[config.mk]
export PLATFORM = asap7
export DESIGN_NAME = arbiter_requester
export DESIGN_NICKNAME = d
export VERILOG_FILES = /design/src/rtl/arbiter_requester_pkg.sv /design/src/rtl/requester_slot.sv /design/src/rtl/arbiter_requester.sv
export SDC_FILE = /design/constraint.sdc
export NUM_CORES = 1
export LEC_CHECK = 0
export ABC_AREA = 1
export BUFFER_PORTS_ARGS = -buffer_cell BUFx4_ASAP7_75t_R
export CAP_MARGIN = 10
export CORE_UTILIZATION = 64
export CORNER = BC
export DETAILED_ROUTE_END_ITERATION = 10
export PLACE_DENSITY = 0.84
export SYNTH_ARGS = -nofsm -noshare
export SYNTH_HDL_FRONTEND = slang
export SYNTH_SLANG_ARGS = --single-unit
export TNS_END_PERCENT = 30
[constraint.sdc]
# times in ps, capacitances in fF
create_clock -name clk -period 390 [get_ports clk]
set_clock_uncertainty 20 [all_clocks]
set_input_delay 117 -clock clk [delete_from_list [all_inputs] [get_ports clk]]
set_output_delay 117 -clock clk [all_outputs]
set_load 2 [all_outputs]
[src/rtl/arbiter_requester_pkg.sv]
// Shared defaults and the aged-priority helper for the arbiter requester block.
package arbiter_requester_pkg;

  localparam int DEF_N        = 4;
  localparam int DEF_AGE_STEP = 4;
  localparam int DEF_STARVE   = 32;

  // Aged priority, summed at full width and then clamped to the top level n-1.
  function automatic int sat_prt(input int base, input int wait_ticks,
                                 input int age_step, input int n);
    int sum;
    sum = base + wait_ticks / age_step;
    return (sum > n - 1) ? n - 1 : sum;
  endfunction

endpackage

[src/rtl/requester_slot.sv]
// One requester: pending-job counter, aging wait counter and sticky flags.
module requester_slot
  import arbiter_requester_pkg::*;
#(
  parameter int N        = DEF_N,
  parameter int LN       = $clog2(N),
  parameter int DEPTH    = 7,
  parameter int AGE_STEP = DEF_AGE_STEP,
  parameter int STARVE   = DEF_STARVE
) (
  input  logic          clk,
  input  logic          rst,
  input  logic          tick,
  input  logic          add,
  input  logic          consume,
  input  logic [LN-1:0] base_prt,
  output logic          req,
  output logic [LN-1:0] prt,
  output logic          overflow,
  output logic          starve
);

  localparam int CW = $clog2(DEPTH + 1);
  localparam int WW = $clog2(STARVE + 1);

  logic [CW-1:0] pending_q, pending_d;
  logic [WW-1:0] wait_q, wait_d;
  logic          overflow_q, overflow_d;
  logic          starve_q, starve_d;

  always_comb begin
    // NOTE: every output of this block gets a default first, so no path leaves a latch behind.
    pending_d  = pending_q;
    wait_d     = wait_q;
    overflow_d = overflow_q;
    starve_d   = starve_q;

    // A coincident add and consume cancel; consume is only ever raised while pending is non-zero.
    case ({add, consume})
      2'b01:   pending_d = pending_q - 1'b1;
      2'b10:   if (pending_q == CW'(DEPTH)) overflow_d = 1'b1;
               else                         pending_d  = pending_q + 1'b1;
      default: ;
    endcase

    if (consume || pending_q == '0) begin
      wait_d = '0;
    end else if (tick && wait_q != WW'(STARVE)) begin
      wait_d = wait_q + 1'b1;
      if (wait_q == WW'(STARVE - 1)) starve_d = 1'b1;
    end
  end

  always_ff @(posedge clk) begin
    // NOTE: state registers use non-blocking assignments so every flop samples pre-edge values.
    if (rst) begin
      pending_q  <= '0;
      wait_q     <= '0;
      overflow_q <= 1'b0;
      starve_q   <= 1'b0;
    end else begin
      pending_q  <= pending_d;
      wait_q     <= wait_d;
      overflow_q <= overflow_d;
      starve_q   <= starve_d;
    end
  end

  assign req      = (pending_q != '0);
  assign prt      = LN'(sat_prt(int'(base_prt), int'(wait_q), AGE_STEP, N));
  assign overflow = overflow_q;
  assign starve   = starve_q;

endmodule

[src/rtl/arbiter_requester.sv]
// Requester front-end: N job queues with aging priority, grant consumption and protocol checking.
module arbiter_requester
  import arbiter_requester_pkg::*;
#(
  parameter int N        = DEF_N,
  parameter int LN       = $clog2(N),
  parameter int DEPTH    = 7,
  parameter int AGE_STEP = DEF_AGE_STEP,
  parameter int STARVE   = DEF_STARVE
) (
  input  logic                  clk,
  input  logic                  rst,
  input  logic                  clk_en,
  input  logic [N-1:0]          add,
  input  logic [N-1:0][LN-1:0]  base_prt,
  input  logic [LN-1:0]         grant,
  input  logic                  valid,
  output logic [N-1:0]          req,
  output logic [N-1:0][LN-1:0]  prt,
  output logic [N-1:0]          overflow,
  output logic [N-1:0]          starve,
  output logic                  proto_err,
  output logic [15:0]           served_total
);

  logic [N-1:0] consume;
  logic         strobe;
  logic         bad_grant;
  logic         age_tick;

  assign strobe = clk_en & valid;

  // An out-of-range grant matches no slot, so it falls out as a bad grant naturally.
  assign bad_grant = strobe & ~(|consume);
  assign age_tick  = clk_en & ~bad_grant;

  for (genvar i = 0; i < N; i++) begin : g_slot
    assign consume[i] = strobe & (grant == LN'(i)) & req[i];

    requester_slot #(
      .N        (N),
      .LN       (LN),
      .DEPTH    (DEPTH),
      .AGE_STEP (AGE_STEP),
      .STARVE   (STARVE)
    ) u_slot (
      .clk      (clk),
      .rst      (rst),
      .tick     (age_tick),
      .add      (add[i]),
      .consume  (consume[i]),
      .base_prt (base_prt[i]),
      .req      (req[i]),
      .prt      (prt[i]),
      .overflow (overflow[i]),
      .starve   (starve[i])
    );
  end

  always_ff @(posedge clk) begin
    if (rst) begin
      proto_err    <= 1'b0;
      served_total <= '0;
    end else begin
      if (bad_grant) proto_err    <= 1'b1;
      if (|consume)  served_total <= served_total + 16'd1;
    end
  end

endmodule

==> out/qor.yml, run 1 <==
setup_path:
  slowest_stage: "AO221x1"
  crit_fanout: 3
  cp_common_cell: "BUFx4"
  cp-end-kind: "output pin"
  crit_path_max_incr_delay_ps: 20
  cp_cell_sequence: "BUFx4 > INVx1 > NOR2x1 > AO21x1 > AO221x1 > BUFx4"
  startpoint_type: "input pin"
  worstPathRequired_ps: 253
  crit_type: "input pin to output pin"
  critPathArrivalTime_ps: 213
synth:
  syn_area_per_cell_um2: 0.119
  ys.flop_type: "DFFHQNx1"
  synthesis.area_um2: 62.1
  synth-compound-area-share_pct: 19.6
  synth-simple-area-share_pct: 35.3
  netlist_top_cells_count: "INVx1 (84), NAND2x1 (66), DFFHQNx1 (61)"
  yosysSeqAreaShare_pct: 28.6
  yosysMostFrequentCell: "INVx1"
  yosys.area.top_type: "DFFHQNx1"
  synth_area_leaders: "DFFHQNx1 (29%), NAND2x1 (9.3%), AOI21x1 (8.5%)"
  synth-async-reset-ratio_pct: 0
  yosysWarningCount: 1
  netlist_instances: 521
  ys_ff_latch: 61
  yosysTopAreaCellShare_pct: 28.6
  syn_nets: 540
  yosys.area_share.adder_pct: 0.329
  synth_cell_type_count: 31
  synth_xor_area_share_pct: 6.46
  synth_comb_area_leader: "simple AND/OR/NAND/NOR gates"
floorplan:
  io_pins: 55
  die_x_um: 11.9
  start_util_pct: 65.4
  die_height_um: 11.9
  core-area_um2: 95.0
  row_count: 36
  die_area_um2: 140
power_and_ir_drop:
  p_leak_nw: 43.2
  vdd_drop_max_v: 0.00228
  power_density_mw_per_mm2: 7640
clocking:
  cts_buffer_depth: 2
  clkTransAtPathRegs_ps: 22
  cts_tree: "built"
  post-cts-setup-buffers: 0
  cts-hold-fix-buffers: 0
  cts_resized: 0
  h-tree-depth: 3
  cts-buffers-inserted: 9
  cts_root_buf: "BUFx2"
  clkSinkCount: 61
  clkLatencyLatePin_ps: 45
route:
  dr.pass1.iters: 4
  avgRoutedWirePerCell_um: 1.53
  num_vias: 4118
  finalWirelength_um: 980
  ant_nets: 0
  drtIter0Drc: 98
  drc: 0
  vias_per_cell: 6.43
sta:
  rsz0062_at_grt: "no"
  maxSlewViolCount: 0
  setup_viol: 0
  fmax_mhz: 2860
  worst_pin_slew_ps: 74.7
  min_period_ps: 350
  finalCritPeriodShare_pct: 89.6
  timing.final.ws_setup_ps: 40.4
  tns_ps: 0
  slew_headroom_pct: 76.7
  hold_violations: 0
global_route:
  grt_first_pass_wirelength_mm: 1.72
  first_global_vias: 4100
  overflow: 0
  grt_max_degree: 23
  grtUsageTotal_pct: 9.24
final_layout:
  fin_nets: 582
  area_delta_synth_final_pct: 11.7
  fin_cells: 640
  antenna_cells: 0
  num-fill-cells: 510
  drive_gt1_share_pct: 25.4
  stdcell_area_um2: 69.4
worst_hold_path:
  hold_path_class: "flop to flop"
placement:
  gp_congestion: 0.552
  place_area_um2: 68.0
  dp.cells: 624
  dpl.hpwl_um: 768
  post-place-ws_ps: 39.1
  io_buffer_count: 54
outcome:
  status: "finished, final reports clean"
flow_run:
  max_cap_violations: 0
-- through the flow --
step | hold WS [ps] | util [%] | total power, mW
floorplan | 15.1 | - | 0.362
finish | 17.0 | 73.0 | 0.530
global route | 17.9 | 73.0 | 0.545
global placement | 16.0 | 71.5 | 0.382
detailed placement | 16.4 | 71.5 | 0.383
CTS | 16.9 | 73.0 | 0.532
-- power by group --
part | internal (mW) | switching, mW | total [mW] | leakage, nW
registers | 0.245 | 0.0105 | 0.255 | 10.0
logic | 0.0506 | 0.0678 | 0.118 | 32.3
clock network | 0.0728 | 0.0837 | 0.156 | 0.968
-- registers in the layout, summed over array words and instances (netlist names) --
register                 count
proto_err                    1
g_slot.u_slot.overflow       4
g_slot.u_slot.wait_q        24
g_slot.u_slot.starve         4
g_slot.u_slot.pending_q     12
served_total                16
-- worst paths after layout --
kind | endpoint | from | slack [ps] | cells past startpoint
worst max-delay path | prt[6] | base_prt[6] | 40 | 6
worst min-delay path | served_total[2] | served_total[2] | 17 | 1
worst max register to register | g_slot[3].u_slot.wait_q[2] | g_slot[3].u_slot.pending_q[0] | 124 | 9
worst min register to register | served_total[2] | served_total[2] | 17 | 1
-- layout by cell type, fill, tap and decap left out, types with 3 or more instances in the layout --
cell      instances
INVx1            84
NAND2x1          66
DFFHQNx1         61
NOR2x1           56
BUFx4            54
AOI21x1          45
NAND3x1          31
OAI21x1          30
XOR2x2           23
AND2x2           17
AO21x1           15
BUFx2            13
OA21x2           11
AND3x1           10
OR5x1             8
NAND2x2           5
OR4x1             4
NOR3x1            4
AND4x1            4
OR2x2             3
OA211x2           3
BUFx3             3
-- critical path: cells and delay by family --
kind / cells / cell delay (ps)
buffers and inverters: 3 / 45
AO/OA/AOI/OAI: 2 / 38
AND/OR/NAND/NOR: 1 / 12
-- cells by family (layout without fill, tap and decap cells) --
group	Yosys count	in the layout
AOI/OAI and AO/OA	108	108
xor gates and xnor gates	25	25
adders and majority gates	1	1
buffers and inverters	114	161
DFF	61	61
and+or+nand+nor	212	212
-- per-layer routing --
layer	wire, µm	GRT usage, %	vias up	part of all wire [%]
M3	495	18.8	150	51
M6	0	0	0	0
M1	-	-	1737	-
M5	37	3.70	0	3.8
M2	378	19.8	2191	39
M4	68	2.76	40	6.9
M7	0	0	-	0
-- area by class of cell --
type / count / area, µm² / area share [%]
Multi-Input combinational cell: 346 / 38.3 / 55.2
Sequential cell: 61 / 17.8 / 25.6
Timing Repair Buffer: 58 / 5.92 / 8.53
Inverter: 87 / 3.86 / 5.57
Tap cell: 72 / 2.10 / 3.03
Clock buffer: 16 / 1.41 / 2.04
No activity file was read; power rests on OpenSTA's default activity.
==> inputs of run 2 (changes only) <==
--- a/constraint.sdc
+++ b/constraint.sdc
@@ -4,3 +4,3 @@
 set_input_delay 117 -clock clk [delete_from_list [all_inputs] [get_ports clk]]
 set_output_delay 117 -clock clk [all_outputs]
-set_load 2 [all_outputs]
+set_load 0.5 [all_outputs]
==> out/qor.yml, run 2 (synthesized netlist as in run 1, its figures left out) <==
outcome:
  status: "finished, final reports clean"
global_route:
  grtUsageTotal_pct: 9.21
  first_global_vias: 4136
  overflow: 0
  grt_max_degree: 23
  grt_first_pass_wirelength_mm: 1.70
sta:
  worst_pin_slew_ps: 74.6
  maxSlewViolCount: 0
  hold_violations: 0
  setup_viol: 0
  min_period_ps: 348
  rsz0062_at_grt: "no"
  fmax_mhz: 2880
  tns_ps: 0
  finalCritPeriodShare_pct: 89.1
  slew_headroom_pct: 76.7
setup_path:
  reg2reg_to: "g_slot[3].u_slot.starve"
  ff2ff_setup_slack_ps: 123
  cp_common_cell: "BUFx4"
  critPathArrivalTime_ps: 211
  crit_buf_inv: 3
  cp-end-kind: "output pin"
  r2r_cells: 9
  crit_fanout: 3
  timing.rr.start: "g_slot[3].u_slot.pending_q[0]"
  worstPathRequired_ps: 253
  cp_cell_sequence: "BUFx4 > INVx1 > NOR2x1 > AO21x1 > AO221x1 > BUFx4"
  slowest_stage: "AO221x1"
  cp_top_family: "buffers and inverters"
  startpoint_type: "input pin"
  crit_path_max_incr_delay_ps: 20
  crit_type: "input pin to output pin"
power_and_ir_drop:
  switchingPower_mw: 0.166
  p_int_mw: 0.405
  comb_power_share_pct: 20.2
  vdd_drop_max_v: 0.00316
  pwr-share-clk_pct: 35.1
  swShare_pct: 29.0
  p_leak_nw: 43.8
  seqPwrFrac_pct: 44.6
  power_density_mw_per_mm2: 8180
floorplan:
  row_count: 36
  die_height_um: 11.9
  start_util_pct: 65.4
  die_x_um: 11.9
  die_area_um2: 140
  io_pins: 55
  core-area_um2: 95.0
worst_hold_path:
  holdPathStages: 1
  min-delay-start: "g_slot[3].u_slot.starve"
  min_to: "g_slot[3].u_slot.starve"
  hold_path_class: "flop to flop"
route:
  drc: 0
  avgRoutedWirePerCell_um: 1.56
  finalWirelength_um: 999
  num_vias: 4127
  vias_per_cell: 6.45
  ant_nets: 0
  wl_m3_um: 514
  dr_wl_m4_um: 82
  dr.pass1.iters: 4
  drtIter0Drc: 99
  m2_length_um: 365
final_layout:
  top_regs: "g_slot.u_slot.wait_q x24, served_total x16, g_slot.u_slot.pending_q x12"
  area_delta_synth_final_pct: 12.4
  drive_gt1_share_pct: 25.4
  num-fill-cells: 510
  seq_area_um2: 17.8
  largest_reg_flops: 24
  multi_input_area_um2: 38.3
  utilization_pct: 73.5
  fin_nets: 582
  mostFrequentLayoutCells: "INVx1 (84), NAND2x1 (66), DFFHQNx1 (61)"
  antenna_cells: 0
  final_common_cell: "INVx1"
  top_register: "g_slot.u_slot.wait_q"
clocking:
  clkLatencyLatePin_ps: 46
  cts_tree: "built"
  post-cts-setup-buffers: 0
  clkSinkCount: 61
  cts-buffers-inserted: 9
  cts_buffer_depth: 2
  clkTransAtPathRegs_ps: 22
  h-tree-depth: 3
  cts_root_buf: "BUFx2"
  cts-hold-fix-buffers: 0
  cts_resized: 0
placement:
  gp_congestion: 0.551
  dpl.hpwl_um: 792
  io_buffer_count: 54
flow_run:
  max_cap_violations: 0
-- run 2: changes by cell type in the layout (fill, tap and decap cells not counted) --
cell / previous run / this run
INVx3: 1 / 2
BUFx4f: 2 / 1
BUFx2: 13 / 10
BUFx12: 1 / 4
-- run 2: power groups by stage --
stage | sequential, mW | clock [mW] | combinational [mW]
after global routing | 0.256 | 0.210 | 0.121
after floorplan | 0.262 | 0 | 0.0958
final | 0.255 | 0.200 | 0.116
after detailed placement | 0.264 | 0 | 0.116
after CTS | 0.255 | 0.202 | 0.116
after global placement | 0.264 | 0 | 0.115
-- run 2: layer usage --
metal	up-vias	share of wire, %	global-route usage (%)
M1	1737	-	-
M2	2170	37	18.9
M3	177	51	19.9
M4	43	8.2	2.70
M5	0	3.7	3.25
M6	0	0	0
M7	-	0	0
-- run 2: worst reg2reg max path: stages, from the launching register on --
cell,delay [ps]
DFFHQNx1,53
AND2x4,27
NAND2x2,10
NAND2x1,18
NAND2x2,15
NOR2x2,21
AOI21x1,27
BUFx6f,29
NAND3x1,23
AOI21x1,10
-- run 2: layout make-up --
cell class	count	share of cell area (%)
Clock buffer	15	2.55
Clock inverter	1	0.104
Inverter	87	5.53
Multi-Input combinational cell	346	54.9
Sequential cell	61	25.5
Tap cell	72	3.01
Timing Repair Buffer	58	8.48
-- run 2: how the worst max path moves through the flow --
stage | start | cells after the start | slack [ps] | endpoint
6_report | base_prt[0] | 6 | 42 | prt[0]
5_1_grt | base_prt[6] | 6 | 39 | prt[6]
4_1_cts | base_prt[6] | 6 | 42 | prt[6]
3_5_place_dp | clk_en | 10 | 41 | g_slot[0].u_slot.wait_q[1]
3_3_place_gp | base_prt[6] | 6 | 43 | prt[6]
2_1_floorplan | clk_en | 10 | 75 | g_slot[1].u_slot.wait_q[2]
-- run 2: per-stage QoR --
stage | hold WS [ps] | std cells | setup WS, ps | power (mW) | instance area [µm²]
2_1_floorplan | 15.1 | 521 | 74.7 | 0.358 | 62.1
3_3_place_gp | 16.0 | 624 | 43.5 | 0.379 | 68.0
3_5_place_dp | 16.6 | 624 | 41.4 | 0.380 | 68.0
4_1_cts | 16.8 | 640 | 42.3 | 0.573 | 69.8
5_1_grt | 18.5 | 640 | 38.6 | 0.587 | 69.8
6_report | 16.6 | 640 | 42.3 | 0.571 | 69.8
==> inputs of run 3 (changes only) <==
- REMOVE_ABC_BUFFERS: default -> 1
- SLEW_MARGIN: default -> 40
==> out/qor.yml, run 3 (synthesized netlist as in run 1, its figures left out) <==
outcome:
  status: "finished, final reports clean"
power_and_ir_drop:
  p_leak_nw: 43.5
  vdd_drop_max_v: 0.00237
  power_density_mw_per_mm2: 7810
clocking:
  clkLatencyLatePin_ps: 46
  cts_buffer_depth: 2
  post-cts-setup-buffers: 0
  cts-buffers-inserted: 9
  h-tree-depth: 3
  cts_root_buf: "BUFx2"
  clkSinkCount: 61
  cts_resized: 0
  clkTransAtPathRegs_ps: 24
  cts_tree: "built"
  cts-hold-fix-buffers: 0
floorplan:
  core-area_um2: 95.0
  row_count: 36
  die_area_um2: 140
  start_util_pct: 65.4
  die_height_um: 11.9
  die_x_um: 11.9
  io_pins: 55
sta:
  rsz0062_at_grt: "no"
  min_period_ps: 350
  tns_ps: 0
  worst_pin_slew_ps: 77.3
  maxSlewViolCount: 0
  finalCritPeriodShare_pct: 89.8
  timing.final.ws_setup_ps: 39.7
  hold_violations: 0
  fmax_mhz: 2850
  slew_headroom_pct: 75.8
  setup_viol: 0
route:
  vias_per_cell: 6.43
  num_vias: 4119
  finalWirelength_um: 997
  dr.pass1.iters: 2
  m2_length_um: 391
  drc: 0
  ant_nets: 0
  wl_m3_um: 497
  dr_wl_m4_um: 75
  avgRoutedWirePerCell_um: 1.56
  drtIter0Drc: 83
setup_path:
  critPathArrivalTime_ps: 213
  worstPathRequired_ps: 253
  crit_path_max_incr_delay_ps: 20
  crit_type: "input pin to output pin"
  startpoint_type: "input pin"
  slowest_stage: "AO221x1"
  cp_common_cell: "BUFx4"
  cp-end-kind: "output pin"
  crit_buf_inv: 3
  crit_fanout: 3
  cp_cell_sequence: "BUFx4 > INVx1 > NOR2x1 > AO21x1 > AO221x1 > BUFx4"
  cp_top_family: "buffers and inverters"
placement:
  dpl.hpwl_um: 783
  gp_congestion: 0.534
  io_buffer_count: 54
  place_area_um2: 68.0
  post-place-ws_ps: 39.9
final_layout:
  final_common_cell: "INVx1"
  num-fill-cells: 541
  top_regs: "g_slot.u_slot.wait_q x24, served_total x16, g_slot.u_slot.pending_q x12"
  antenna_cells: 0
  mostFrequentLayoutCells: "INVx1 (84), NAND2x1 (66), DFFHQNx1 (61)"
  largest_reg_flops: 24
  fin_nets: 583
  drive_gt1_share_pct: 25.5
  top_register: "g_slot.u_slot.wait_q"
  area_delta_synth_final_pct: 12.0
  stdcell_area_um2: 69.6
global_route:
  grt_first_pass_wirelength_mm: 1.72
  grtUsageTotal_pct: 9.31
  grt_max_degree: 23
  overflow: 0
  first_global_vias: 4069
flow_run:
  max_cap_violations: 0
worst_hold_path:
  hold_path_class: "flop to flop"
## run 3: report_power, final
group          leakage [nW]  switching (mW)  internal [mW]
Combinational          32.3          0.0651         0.0507
Clock                  1.16          0.0894         0.0831
Sequential             10.0          0.0103          0.244
Total                  43.5           0.165          0.378
## run 3: worst paths after layout
path | start | end | slack (ps) | cells past startpoint
worst min register to register | g_slot[0].u_slot.starve | g_slot[0].u_slot.starve | 17 | 1
worst min-delay path | g_slot[0].u_slot.starve | g_slot[0].u_slot.starve | 17 | 1
worst max-delay path | base_prt[0] | prt[0] | 40 | 6
worst max register to register | g_slot[0].u_slot.pending_q[0] | g_slot[3].u_slot.wait_q[4] | 127 | 9
## run 3: metrics by stage
stage	hold slack [ps]	total power, mW	utilization, %	instances
floorplan	15.0	0.350	-	494
global placement	16.2	0.379	71.6	625
detailed placement	16.5	0.380	71.6	625
CTS	17.3	0.545	73.2	641
global route	18.6	0.559	73.2	641
finish	16.9	0.543	73.2	641
## run 3: final cells by class
type,instances,area [µm²],area share (%)
repair buffers,59,5.95,8.55
clock inverters,2,0.146,0.210
clock buffers,14,1.43,2.05
multi-input cells,346,38.3,55.1
inverters,87,3.86,5.55
well taps,72,2.10,3.02
flip-flops and latches,61,17.8,25.6
## run 3: layer usage
layer,vias to the layer above,part of all wire [%],global-route usage (%)
M1,1739,-,-
M2,2187,39,20.5
M3,155,50,19.0
M4,38,7.5,3.00
M5,0,3.2,2.83
M6,0,0,0
M7,-,0,0
